===== src/rtl/alu_result_buffer.sv =====
// alu_result_buffer
//   Output stage of the 7-bit ALU. Each accepted ALU result and its four flags
//   go into a first-word-fall-through FIFO. The consumer drains the FIFO over a
//   valid/ready handshake. The block also keeps sticky flags and a saturating
//   count of overflow events for status readout.
// Ports
//   clk, rst_n                      clock, synchronous active-low reset
//   in_valid/in_ready               upstream handshake (in_ready = not full)
//   Resultado, CarryOut, Overflow,
//   Cero, Negativo                  ALU result and flags
//   out_valid/out_ready             downstream handshake (out_valid = not empty)
//   out_Resultado, out_Flags        head entry, flags ordered {N,Z,C,V}; 0 when empty
//   Sticky_Flags, clr_sticky        OR of accepted flags since reset or clear
//   Ovf_Count                       accepted entries with Overflow=1, saturates at 15
//   Count                           occupancy 0..DEPTH
module alu_result_buffer #(
   parameter int WIDTH = 7,
   parameter int DEPTH = 4
) (
   input  logic                       clk,
   input  logic                       rst_n,
   input  logic                       in_valid,
   output logic                       in_ready,
   input  logic [WIDTH-1:0]           Resultado,
   input  logic                       CarryOut,
   input  logic                       Overflow,
   input  logic                       Cero,
   input  logic                       Negativo,
   output logic                       out_valid,
   input  logic                       out_ready,
   output logic [WIDTH-1:0]           out_Resultado,
   output logic [3:0]                 out_Flags,
   output logic [3:0]                 Sticky_Flags,
   input  logic                       clr_sticky,
   output logic [3:0]                 Ovf_Count,
   output logic [$clog2(DEPTH):0]     Count
);
   localparam int AW = $clog2(DEPTH);
   localparam int CW = AW + 1;

   typedef struct packed {
      logic [WIDTH-1:0] res;
      logic [3:0]       flags;   // {N,Z,C,V}
   } entry_t;

   entry_t          mem [DEPTH];
   logic [AW-1:0]   wr_ptr, rd_ptr;
   logic            push, pop;
   logic [3:0]      in_flags;
   entry_t          head;

   assign in_flags  = {Negativo, Cero, CarryOut, Overflow};
   // in_ready depends on Count only: a full FIFO never accepts, even if a pop
   // happens in the same cycle.
   assign in_ready  = (Count != CW'(DEPTH));
   assign out_valid = (Count != '0);
   assign push      = in_valid & in_ready;
   assign pop       = out_valid & out_ready;

   assign head          = mem[rd_ptr];
   assign out_Resultado = out_valid ? head.res   : '0;
   assign out_Flags     = out_valid ? head.flags : '0;

   // Storage carries no reset; validity is tracked by Count.
   always_ff @(posedge clk) begin
      if (push) mem[wr_ptr] <= '{res: Resultado, flags: in_flags};
   end

   // Pointers wrap naturally because DEPTH is a power of two.
   always_ff @(posedge clk) begin
      if (!rst_n) begin
         wr_ptr <= '0;
         rd_ptr <= '0;
         Count  <= '0;
      end else begin
         if (push) wr_ptr <= wr_ptr + 1'b1;
         if (pop)  rd_ptr <= rd_ptr + 1'b1;
         case ({push, pop})
            2'b10:   Count <= Count + 1'b1;
            2'b01:   Count <= Count - 1'b1;
            default: Count <= Count;
         endcase
      end
   end

   // A push in the same cycle as a clear wins: sticky restarts from that entry.
   always_ff @(posedge clk) begin
      if (!rst_n)          Sticky_Flags <= '0;
      else if (push)       Sticky_Flags <= (clr_sticky ? 4'b0 : Sticky_Flags) | in_flags;
      else if (clr_sticky) Sticky_Flags <= '0;
   end

   always_ff @(posedge clk) begin
      if (!rst_n)
         Ovf_Count <= '0;
      else if (push && Overflow && (Ovf_Count != 4'd15))
         Ovf_Count <= Ovf_Count + 4'd1;
   end

endmodule


===== config.mk =====
export PLATFORM = asap7
export DESIGN_NAME = alu_result_buffer
export DESIGN_NICKNAME = d
export VERILOG_FILES = /design/src/rtl/alu_result_buffer.sv
export SDC_FILE = /design/constraint.sdc
export NUM_CORES = 1
export LEC_CHECK = 0
export ABC_CLOCK_PERIOD_IN_PS = 437
export BUFFER_PORTS_ARGS = -buffer_cell BUFx4_ASAP7_75t_R
export CAP_MARGIN = 25
export CELL_PAD_IN_SITES_DETAIL_PLACEMENT = 1
export CELL_PAD_IN_SITES_GLOBAL_PLACEMENT = 1
export CORE_MARGIN = 2.5
export CORE_UTILIZATION = 43
export CORNER = TC
export DETAILED_ROUTE_END_ITERATION = 16
export GPL_ROUTABILITY_DRIVEN = 1
export GPL_TIMING_DRIVEN = 0
export PLACE_DENSITY_LB_ADDON = 0.1
export SLEW_MARGIN = 20
export SYNTH_ARGS = -nofsm -noshare
export SYNTH_HDL_FRONTEND = slang
export SYNTH_SLANG_ARGS = --single-unit

===== constraint.sdc =====
# times in ps, capacitances in fF
create_clock -name clk -period 437 [get_ports clk]
set_input_delay 21.85 -clock clk [delete_from_list [all_inputs] [get_ports clk]]
set_output_delay 21.85 -clock clk [all_outputs]
set_load 5 [all_outputs]

==> impl_metrics.json, run 1 <==
{
  "placement_rows": 36,
  "worst_ep_arrival_time_ps": 307,
  "cp_num_buf_inv": 4,
  "largest_net_degree_at_the_start_of_global_routing": 11,
  "port_buffers": 39,
  "boundaryPins": 40,
  "flow.area_growth_from_synthesis_pct": 20.8,
  "final_hold_viol_count": 0,
  "dr_total_vias": 3239,
  "yosys_warnings": 1,
  "crit_chain": "BUFx12f > AND3x1 > INVx1 > BUFx2 > OA21x2 > BUFx4",
  "yosys_register_bits": 61,
  "die_area_um2": 225,
  "synth_area_leader_cell": "DFFHQNx1",
  "initial_core_util_pct": 44.6,
  "cts-root-buf": "BUFx2",
  "worst_ir_drop_vdd_mv": 3.05,
  "hpwl_dp_um": 709,
  "p_int_uw": 372,
  "timing_worst_slew_pin_value_ps": 63.2,
  "worstPathRequired_ps": 415,
  "syn_area_um2": 43.1,
  "power.switching_uw": 146,
  "drt-initial-drc-count": 86,
  "fp.coreArea_um2": 96.6,
  "max_slew_margin_pct": 80.3,
  "finalNonFillerCells": 493,
  "cts_setup_buffers": 0,
  "combinationalPowerShare_pct": 27.6,
  "post_route_cells_drive_above_1_share_pct": 40.4,
  "grt_pass1_wl_mm": 1.60,
  "post_synth_num_cell_types": 31,
  "maxCapViolCount": 0,
  "cts_tree": "built",
  "power_leakage_uw": 0.0486,
  "post_cts_resized": 0,
  "mean_area_per_synthesized_cell_um2": 0.123,
  "yosys-top-cells-area": "DFFHQNx1 41%, AND3x1 10%, OA211x2 6.8%, AO21x1 6.1%, INVx1 6.0%",
  "design.final.nets": 432,
  "via_count_of_the_first_global_routing_pass": 3098,
  "p_sw_share_pct": 28.2,
  "place_worst_setup_slack_ps": 179,
  "drc_errors": 0,
  "routed_wl_mm": 1.04,
  "total_global_routing_track_utilization_pct": 5.64,
  "avgViaCountPerCell": 6.57,
  "holdCritPathClass": "input port to flip-flop",
  "grt_overflow_total": 0,
  "timing.final.max_slew_violations": 0,
  "post-layout-total-power_uw": 519,
  "most_common_library_cell_in_the_layout_ignoring_fill_and_taps": "DFFHQNx1",
  "dieHeight_um": 15.0,
  "worstPathMaxFanout": 10,
  "die_w_um": 15.0,
  "clkLatencyLatePin_ps": 63,
  "setup_violations": 0,
  "clock_sinks": 61,
  "wl_per_cell_um": 2.11,
  "syn_inst": 350,
  "cpMaxStageDelayCell": "DFFHQNx1",
  "synth_top_area_share_pct": 41.3,
  "drt-pass1-iter-count": 3,
  "post-place-cells": 461,
  "worst_path_dominant_cell_family": "buffers and inverters",
  "critical_path_end_type": "output port",
  "antenna-diode-count": 0,
  "power.share.clock_pct": 24.6,
  "gp_routability_congestion": 0.542,
  "final_period_minus_worst_setup_slack_ps": 329,
  "cts_max_level": 3,
  "critPathKind": "flip-flop to output port",
  "result_of_the_run": "finished, final reports clean",
  "antenna_violation_net_count_after_detailed_routing": 0,
  "postLayoutCoreUtil_pct": 53.9,
  "power-per-cell-area_mw_per_mm2": 9950,
  "most_used_cells_in_the_layout_excluding_fill_and_tap_cells": "61 x DFFHQNx1, 59 x INVx1, 50 x AND3x1",
  "cts.path.max_buffers": 2,
  "path_clk_slew_ps": 33,
  "cts_buffer_count": 9,
  "timing.critical_path.from_type": "flip-flop",
  "final_clock_period_utilization_by_the_worst_path_pct": 75.3,
  "ys_dominant_reg_cell": "DFFHQNx1",
  "finalSetupTns_ps": 0,
  "cp_slowest_stage_delay_ps": 66,
  "max_freq_mhz": 3040,
  "synthArstFlopShare_pct": 0,
  "yosysSeqAreaShare_pct": 41.3,
  "fin_ws_ps": 108,
  "rsz_0062_raised_after_global_routing": "no",
  "syn_nets": 366,
  "finalClockSkew_ps": 5.27,
  "share_seq_of_total_power_pct": 47.9
}
## worst reg2reg max path, stage delays in order (launching register included)
cell	delay, ps
DFFHQNx1	80
INVx3	20
OA31x2	31
BUFx12f	23
NAND2x1	22
BUFx3	32
AO21x2	28
## area by class of cell
| cell class | instances | area [um2] |
|---|---|---|
| tap | 72 | 2.10 |
| multi-input combinational | 201 | 19.7 |
| timing repair buffer | 55 | 5.15 |
| sequential | 61 | 17.8 |
| inverter | 62 | 2.86 |
| clock buffer | 15 | 1.66 |
| buffer | 26 | 2.74 |
| fill | 717 | 44.5 |
| clock inverter | 1 | 0.0729 |
## worst paths after layout
check	depth (start not counted)	slack, ps	from	endpoint
worst min register to register	1	54	mem[0][0]$_DFFE_PP_	mem[0][0]$_DFFE_PP_
worst min-delay path	4	7	out_ready	Count[2]$_SDFFE_PN0P_
worst max-delay path	6	108	Count[0]$_SDFFE_PN0P_	out_Resultado[0]
worst max register to register	6	189	Count[1]$_SDFFE_PN0P_	mem[3][2]$_DFFE_PP_
## synthesized netlist by cell type, types with 2 or more instances
cell	instances
AOI21x1	5
AO21x1	30
BUFx12f	3
AO21x2	17
BUFx6f	2
AND3x1	50
AO32x1	3
INVx1	59
BUFx2	14
NOR2x1	2
BUFx3	6
XNOR2x1	2
OA21x2	12
OR2x2	2
NAND2x1	28
OR3x1	6
DFFHQNx1	61
OR5x1	2
AND2x2	10
OA211x2	25
## routing by layer
layer | global-route usage [%] | wire length [um] | part of all wire [%] | up-vias
M1 | - | - | - | 1290
M2 | 12.5 | 447 | 43 | 1776
M3 | 10.9 | 478 | 46 | 134
M4 | 1.97 | 78 | 7.5 | 39
M5 | 2.07 | 37 | 3.6 | 0
M6 | 0 | 0 | 0 | 0
M7 | 0 | 0 | 0 | -
## power by group through the flow
stage | Combinational [uW] | Sequential [uW] | Clock (uW)
6_report | 143 | 248 | 127
5_1_grt | 151 | 251 | 133
4_1_cts | 144 | 249 | 129
3_5_place_dp | 141 | 256 | 0
3_3_place_gp | 140 | 256 | 0
2_1_floorplan | 114 | 254 | 0
## registers in the layout, indices dropped and copies added, names as in the netlist, named ones only
name	cells
Sticky_Flags	4
wr_ptr	2
Ovf_Count	4
rd_ptr	2
Count	3
mem	44
## cell families (layout without fill, tap and decap cells)
logic type             Yosys count  after routing  share of synthesized area, %
buffers and inverters           88            159                          13.0
AND/OR/NAND/NOR                101            101                          20.7
flip-flops                      61             61                          41.3
AO/OA/AOI/OAI                   97             97                          23.9
XOR/XNOR                         3              3                          1.18
## stage by stage
| step | cell area, um2 | hold WS [ps] |
|---|---|---|
| detailed placement | 49.2 | 55.2 |
| finish | 52.1 | 6.89 |
| global route | 52.1 | 1.06 |
| global placement | 49.2 | 54.6 |
| floorplan | 43.1 | 23.7 |
| CTS | 51.9 | 1.47 |
## what timing repair did
action	4_1_cts	5_1_grt
endpoints found under the setup margin	0	0
hold buffers	14	2
hold endpoints to repair	42	3
Power figures use the tool's default switching activity.
==> inputs of run 2 (changes only) <==
--- a/config.mk
+++ b/config.mk
@@ -5,13 +5,13 @@
 export SDC_FILE = /design/constraint.sdc
 export NUM_CORES = 1
 export LEC_CHECK = 0
-export ABC_CLOCK_PERIOD_IN_PS = 437
+export ABC_CLOCK_PERIOD_IN_PS = 290
 export BUFFER_PORTS_ARGS = -buffer_cell BUFx4_ASAP7_75t_R
 export CAP_MARGIN = 25
 export CELL_PAD_IN_SITES_DETAIL_PLACEMENT = 1
 export CELL_PAD_IN_SITES_GLOBAL_PLACEMENT = 1
 export CORE_MARGIN = 2.5
-export CORE_UTILIZATION = 43
+export CORE_UTILIZATION = 41
 export CORNER = TC
 export DETAILED_ROUTE_END_ITERATION = 16
 export GPL_ROUTABILITY_DRIVEN = 1
==> constraint.sdc (replaced) <==
# times in ps, capacitances in fF
create_clock -name clk -period 290 [get_ports clk]
set_input_delay 14.5 -clock clk [delete_from_list [all_inputs] [get_ports clk]]
set_output_delay 14.5 -clock clk [all_outputs]
set_load 5 [all_outputs]
==> run 2 against run 1 <==
  * Count of clock-buffer cells in the layout decreased by 1
  * Final cell count rose by 2.4%
  * Design area rose by 4.6%
  * Via count is 1.7% lower
  * Sequential share of layout area decreased by 1.5 points
  * Largest cell class unchanged
  * Sequential power rose by 51%
  * Total power is 49% higher
  * Clock skew up 0.31 ps
  * Critical endpoint is now out_Flags[2]
  * First-iteration DRC count down 10%
==> impl_metrics.json, run 2 (synthesized netlist as in run 1, its figures left out) <==
{
  "wl_per_cell_um": 2.11,
  "maxCapViolCount": 0,
  "fillCellCount": 757,
  "p_sw_share_pct": 28.8,
  "routed_wl_mm": 1.07,
  "power.share.clock_pct": 21.9,
  "final_period_minus_worst_setup_slack_ps": 283,
  "design.final.nets": 442,
  "initial_core_util_pct": 42.3,
  "fp.coreArea_um2": 102,
  "final_clock_period_utilization_by_the_worst_path_pct": 97.5,
  "avgViaCountPerCell": 6.30,
  "power.switching_uw": 222,
  "setup.reg_to_reg.worst_slack_ps": 27,
  "placement_rows": 37,
  "worst_ir_drop_vdd_mv": 4.51,
  "max_freq_mhz": 3540,
  "worst_r2r_endpoint": "mem[3][6]$_DFFE_PP_",
  "finalSetupTns_ps": 0,
  "cts_max_level": 3,
  "postLayoutCoreUtil_pct": 53.5,
  "total_global_routing_track_utilization_pct": 5.61,
  "clock_sinks": 61,
  "power_leakage_uw": 0.0550,
  "largest_register_ff_count": 44,
  "worstPathRequired_ps": 276,
  "cts.path.max_buffers": 2,
  "cts-root-buf": "BUFx2",
  "post_route_cells_drive_above_1_share_pct": 42.9,
  "boundaryPins": 40,
  "setup_violations": 0,
  "drt-initial-drc-count": 77,
  "most_common_library_cell_in_the_layout_ignoring_fill_and_taps": "DFFHQNx1",
  "max_flop_register": "mem",
  "worstPathMaxFanout": 5,
  "critPathKind": "flip-flop to output port",
  "final_hold_viol_count": 0,
  "drt-pass1-iter-count": 4,
  "timing.hold.worst.start": "rst_n",
  "timing.critical_path.from_type": "flip-flop",
  "grt_pass1_wl_mm": 1.63,
  "power-per-cell-area_mw_per_mm2": 14200,
  "clkLatencyLatePin_ps": 61,
  "min_delay_worst_endpoint": "Ovf_Count[3]$_SDFFE_PN0P_",
  "timing.final.max_slew_violations": 0,
  "drc_errors": 0,
  "p_int_uw": 550,
  "dieHeight_um": 15.3,
  "antenna-diode-count": 0,
  "port_buffers": 39,
  "via_count_of_the_first_global_routing_pass": 3181,
  "die_w_um": 15.3,
  "post-place-cells": 463,
  "multiInputGateArea_um2": 20.0,
  "cts_buffer_count": 9,
  "hpwl_dp_um": 724,
  "max_slew_margin_pct": 83.6,
  "rsz_0062_raised_after_global_routing": "yes",
  "gp_routability_congestion": 0.543,
  "combinationalPowerShare_pct": 29.7,
  "post_dp_area_um2": 49.3,
  "holdCritPathClass": "input port to flip-flop",
  "final_area_um2": 54.5,
  "reg2reg_from": "Count[0]$_SDFFE_PN0P_",
  "timing_worst_slew_pin_value_ps": 52.4,
  "flow.area_growth_from_synthesis_pct": 26.4,
  "result_of_the_run": "finished, final reports clean",
  "path_clk_slew_ps": 33,
  "reg.largest.list": "mem: 44 flops, Ovf_Count: 4 flops, Sticky_Flags: 4 flops",
  "sequential_cell_area_um2": 17.8,
  "finalHoldWorstSlack_ps": 2.95,
  "hold_path_depth": 4,
  "largest_net_degree_at_the_start_of_global_routing": 11,
  "ff2ff_path_depth": 8,
  "finalClockSkew_ps": 5.57,
  "die_area_um2": 233,
  "antenna_violation_net_count_after_detailed_routing": 0,
  "share_seq_of_total_power_pct": 48.4,
  "grt_overflow_total": 0,
  "critical_path_end_type": "output port",
  "finalNonFillerCells": 505,
  "worst_ep_arrival_time_ps": 268,
  "cts_tree": "built",
  "most_used_cells_in_the_layout_excluding_fill_and_tap_cells": "60 x DFFHQNx1, 58 x INVx1, 49 x AND3x1",
  "dr_total_vias": 3184
}
-- run 2: timing repair --
action | in CTS | in global routing
cloned | 0 | 3
resized for setup | 20 | 35
setup endpoints to repair | 12 | 11
hold buffers | 18 | 0
pin swaps | 0 | 2
hold endpoints to repair | 51 | 0
setup buffers | 1 | 4
-- run 2: power groups by stage --
stage | sequential [uW] | clock (uW) | combinational [uW]
after floorplan | 383 | 0 | 172
after CTS | 374 | 171 | 221
after detailed placement | 386 | 0 | 212
after global placement | 385 | 0 | 210
final | 374 | 169 | 229
after global routing | 378 | 179 | 242
-- run 2: final cells by class --
| type | count | area share, % |
|---|---|---|
| clock inverter | 2 | 0.268 |
| timing repair buffer | 65 | 12.6 |
| tap | 74 | 3.96 |
| sequential | 61 | 32.7 |
| multi-input combinational | 201 | 36.6 |
| inverter | 62 | 5.27 |
| clock buffer | 14 | 2.51 |
| buffer | 26 | 6.07 |
-- run 2: worst max path at each step --
stage,start,slack (ps),depth (start not counted),endpoint
2_1_floorplan,Count[1]$_SDFFE_PN0P_,49,6,Ovf_Count[1]$_SDFFE_PN0P_
3_3_place_gp,flip-flop,38,6,out_Flags[1]
3_5_place_dp,flip-flop,39,6,out_Flags[1]
4_1_cts,flip-flop,0.5,6,out_Flags[1]
5_1_grt,flip-flop,-6,6,out_Flags[1]
6_report,flip-flop,7,6,out_Flags[2]
-- run 2: critical path, stage by stage (launching register included) --
cell and delay (ps):
DFFHQNx1 64, BUFx6f 29, BUFx12f 21, NAND2x1 8, OA211x2 35, OA21x2 26, BUFx6f 19
-- run 2: metal layers --
layer	routed length [um]	part of all wire, %	global-route usage (%)	vias up
M7	0	0	0	-
M6	0	0	0	0
M5	26	2.4	1.61	0
M4	117	11	2.83	24
M3	512	48	11.3	150
M2	409	38	11.6	1699
M1	-	-	-	1311
-- run 2: per-stage QoR --
step | worst slack (ps) | power, uW
after floorplan | 49.1 | 555
after global placement | 37.7 | 596
after detailed placement | 38.9 | 598
after CTS | 0.532 | 766
after global routing | -6.09 | 799
final | 7.16 | 773
==> inputs of run 3 (changes only) <==
==> constraint.sdc (replaced) <==
# times in ps, capacitances in fF
create_clock -name clk -period 290 [get_ports clk]
set_input_delay 14.5 -clock clk [delete_from_list [all_inputs] [get_ports clk]]
set_output_delay 14.5 -clock clk [all_outputs]
set_load 1 [all_outputs]
==> run 3 against run 2 <==
  * Utilization fell by 1.2 points
  * Fmax rose by 0.84%
  * Via count fell by 0.53%
  * Worst hold slack got worse by 0.43 ps
  * Count of clock-buffer cells in the layout did not move
  * Critical path depth did not move
  * Highest routed layer unchanged
==> impl_metrics.json, run 3 (synthesized netlist as in run 1, its figures left out) <==
{
  "worst_ep_arrival_time_ps": 266,
  "fin_ws_ps": 9.50,
  "timing.critical_path.from_type": "flip-flop",
  "grt_overflow_total": 0,
  "boundaryPins": 40,
  "routed-wl-m4_um": 111,
  "m3_length_um": 508,
  "cp_slowest_stage_delay_ps": 59,
  "finalSetupTns_ps": 0,
  "flow.area_growth_from_synthesis_pct": 23.5,
  "grt_pass1_wl_mm": 1.63,
  "cts_tree": "built",
  "finalNonFillerCells": 502,
  "cpMaxStageDelayCell": "DFFHQNx1",
  "final_period_minus_worst_setup_slack_ps": 280,
  "critPathKind": "flip-flop to output port",
  "critical_path_end_type": "output port",
  "port_buffers": 39,
  "clkLatencyLatePin_ps": 62,
  "place_worst_setup_slack_ps": 43.0,
  "antenna_violation_net_count_after_detailed_routing": 0,
  "max_flop_register": "mem",
  "avgViaCountPerCell": 6.31,
  "largest_register_ff_count": 44,
  "dieHeight_um": 15.3,
  "setup_violations": 0,
  "crit_chain": "BUFx6f > BUFx12f > NAND2x2 > OA211x2 > OA21x2 > BUFx4",
  "most_used_cells_in_the_layout_excluding_fill_and_tap_cells": "60 x DFFHQNx1, 58 x INVx1, 49 x AND3x1",
  "power_leakage_uw": 0.0513,
  "cts.path.max_buffers": 2,
  "timing_worst_slew_pin_value_ps": 52.4,
  "cp_num_buf_inv": 3,
  "die_w_um": 15.3,
  "maxCapViolCount": 0,
  "multiInputGateArea_um2": 19.9,
  "die_area_um2": 233,
  "fillCellCount": 756,
  "drt-initial-drc-count": 62,
  "placement_rows": 37,
  "rsz_0062_raised_after_global_routing": "yes",
  "fp.coreArea_um2": 102,
  "largest_net_degree_at_the_start_of_global_routing": 11,
  "drt-pass1-iter-count": 3,
  "path_clk_slew_ps": 33,
  "post-place-cells": 463,
  "power-per-cell-area_mw_per_mm2": 14100,
  "worstPathMaxFanout": 10,
  "timing.final.max_slew_violations": 0,
  "final_hold_viol_count": 0,
  "gp_routability_congestion": 0.543,
  "finalHoldWorstSlack_ps": 2.52,
  "clock_sinks": 61,
  "cts_buffer_count": 9,
  "routed_wl_mm": 1.06,
  "initial_core_util_pct": 42.3,
  "total_global_routing_track_utilization_pct": 5.61,
  "worstPathRequired_ps": 276,
  "wl_per_cell_um": 2.11,
  "cts_max_level": 3,
  "post_route_cells_drive_above_1_share_pct": 42.3,
  "drc_errors": 0,
  "dr_total_vias": 3167,
  "worst_path_dominant_cell_family": "buffers and inverters",
  "max_freq_mhz": 3570,
  "result_of_the_run": "finished, final reports clean",
  "reg.largest.list": "mem: 44 flops, Ovf_Count: 4 flops, Sticky_Flags: 4 flops",
  "most_common_library_cell_in_the_layout_ignoring_fill_and_taps": "DFFHQNx1",
  "sequential_cell_area_um2": 17.8,
  "worst_ir_drop_vdd_mv": 4.17,
  "hpwl_dp_um": 724,
  "antenna-diode-count": 0,
  "finalClockSkew_ps": 5.97,
  "final_clock_period_utilization_by_the_worst_path_pct": 96.7,
  "post-layout-total-power_uw": 753,
  "via_count_of_the_first_global_routing_pass": 3179,
  "cts-root-buf": "BUFx2",
  "max_slew_margin_pct": 83.6,
  "drt-m2-wl_um": 410,
  "design.final.nets": 439,
  "holdCritPathClass": "input port to flip-flop"
}
==> run 3: per-layer routing <==
metal	track usage [%]	part of all wire [%]
M7	0	0
M6	0	0
M5	1.61	2.6
M4	2.83	10
M3	11.3	48
M2	11.6	39
==> run 3: path summary, 6_finish.rpt <==
check	from	to	slack, ps	depth (start not counted)
worst max-delay path	flip-flop	out_Flags[1]	10	6
worst min-delay path	rst_n	Ovf_Count[3]$_SDFFE_PN0P_	3	4
worst max register to register	Count[0]$_SDFFE_PN0P_	mem[3][6]$_DFFE_PP_	25	8
worst min register to register	mem[1][0]$_DFFE_PP_	mem[1][0]$_DFFE_PP_	54	1
==> run 3: tightest hold or removal path, cell delays in order <==
cell	delay [ps]
BUFx2	15
BUFx4	28
INVx1	14
AOI21x1	10
==> run 3: cell type report <==
type	count	share of cell area (%)
Timing Repair Buffer	62	10.8
Multi-Input combinational cell	201	37.4
Clock buffer	14	2.57
Sequential cell	61	33.4
Clock inverter	2	0.274
Tap cell	74	4.05
Buffer	26	6.16
Inverter	62	5.39
==> run 3: what timing repair did <==
item                                   CTS  global route
setup endpoints to repair               12            11
resized for setup                       17             5
setup buffers                            0             5
endpoints found under the hold margin   51             0
hold buffers                            18             0
cloned                                   0             0
==> run 3: through the flow <==
stage | cell area (um2) | utilization, %
detailed placement | 49.3 | 48.3
global route | 53.3 | 52.2
finish | 53.3 | 52.2
CTS | 52.6 | 51.6
floorplan | 43.1 | -
global placement | 49.3 | 48.3
==> run 3: power breakdown <==
| group | internal (uW) | switching [uW] |
|---|---|---|
| sequential | 346 | 27.6 |
| clock | 78.2 | 91.3 |
| combinational | 120 | 89.3 |
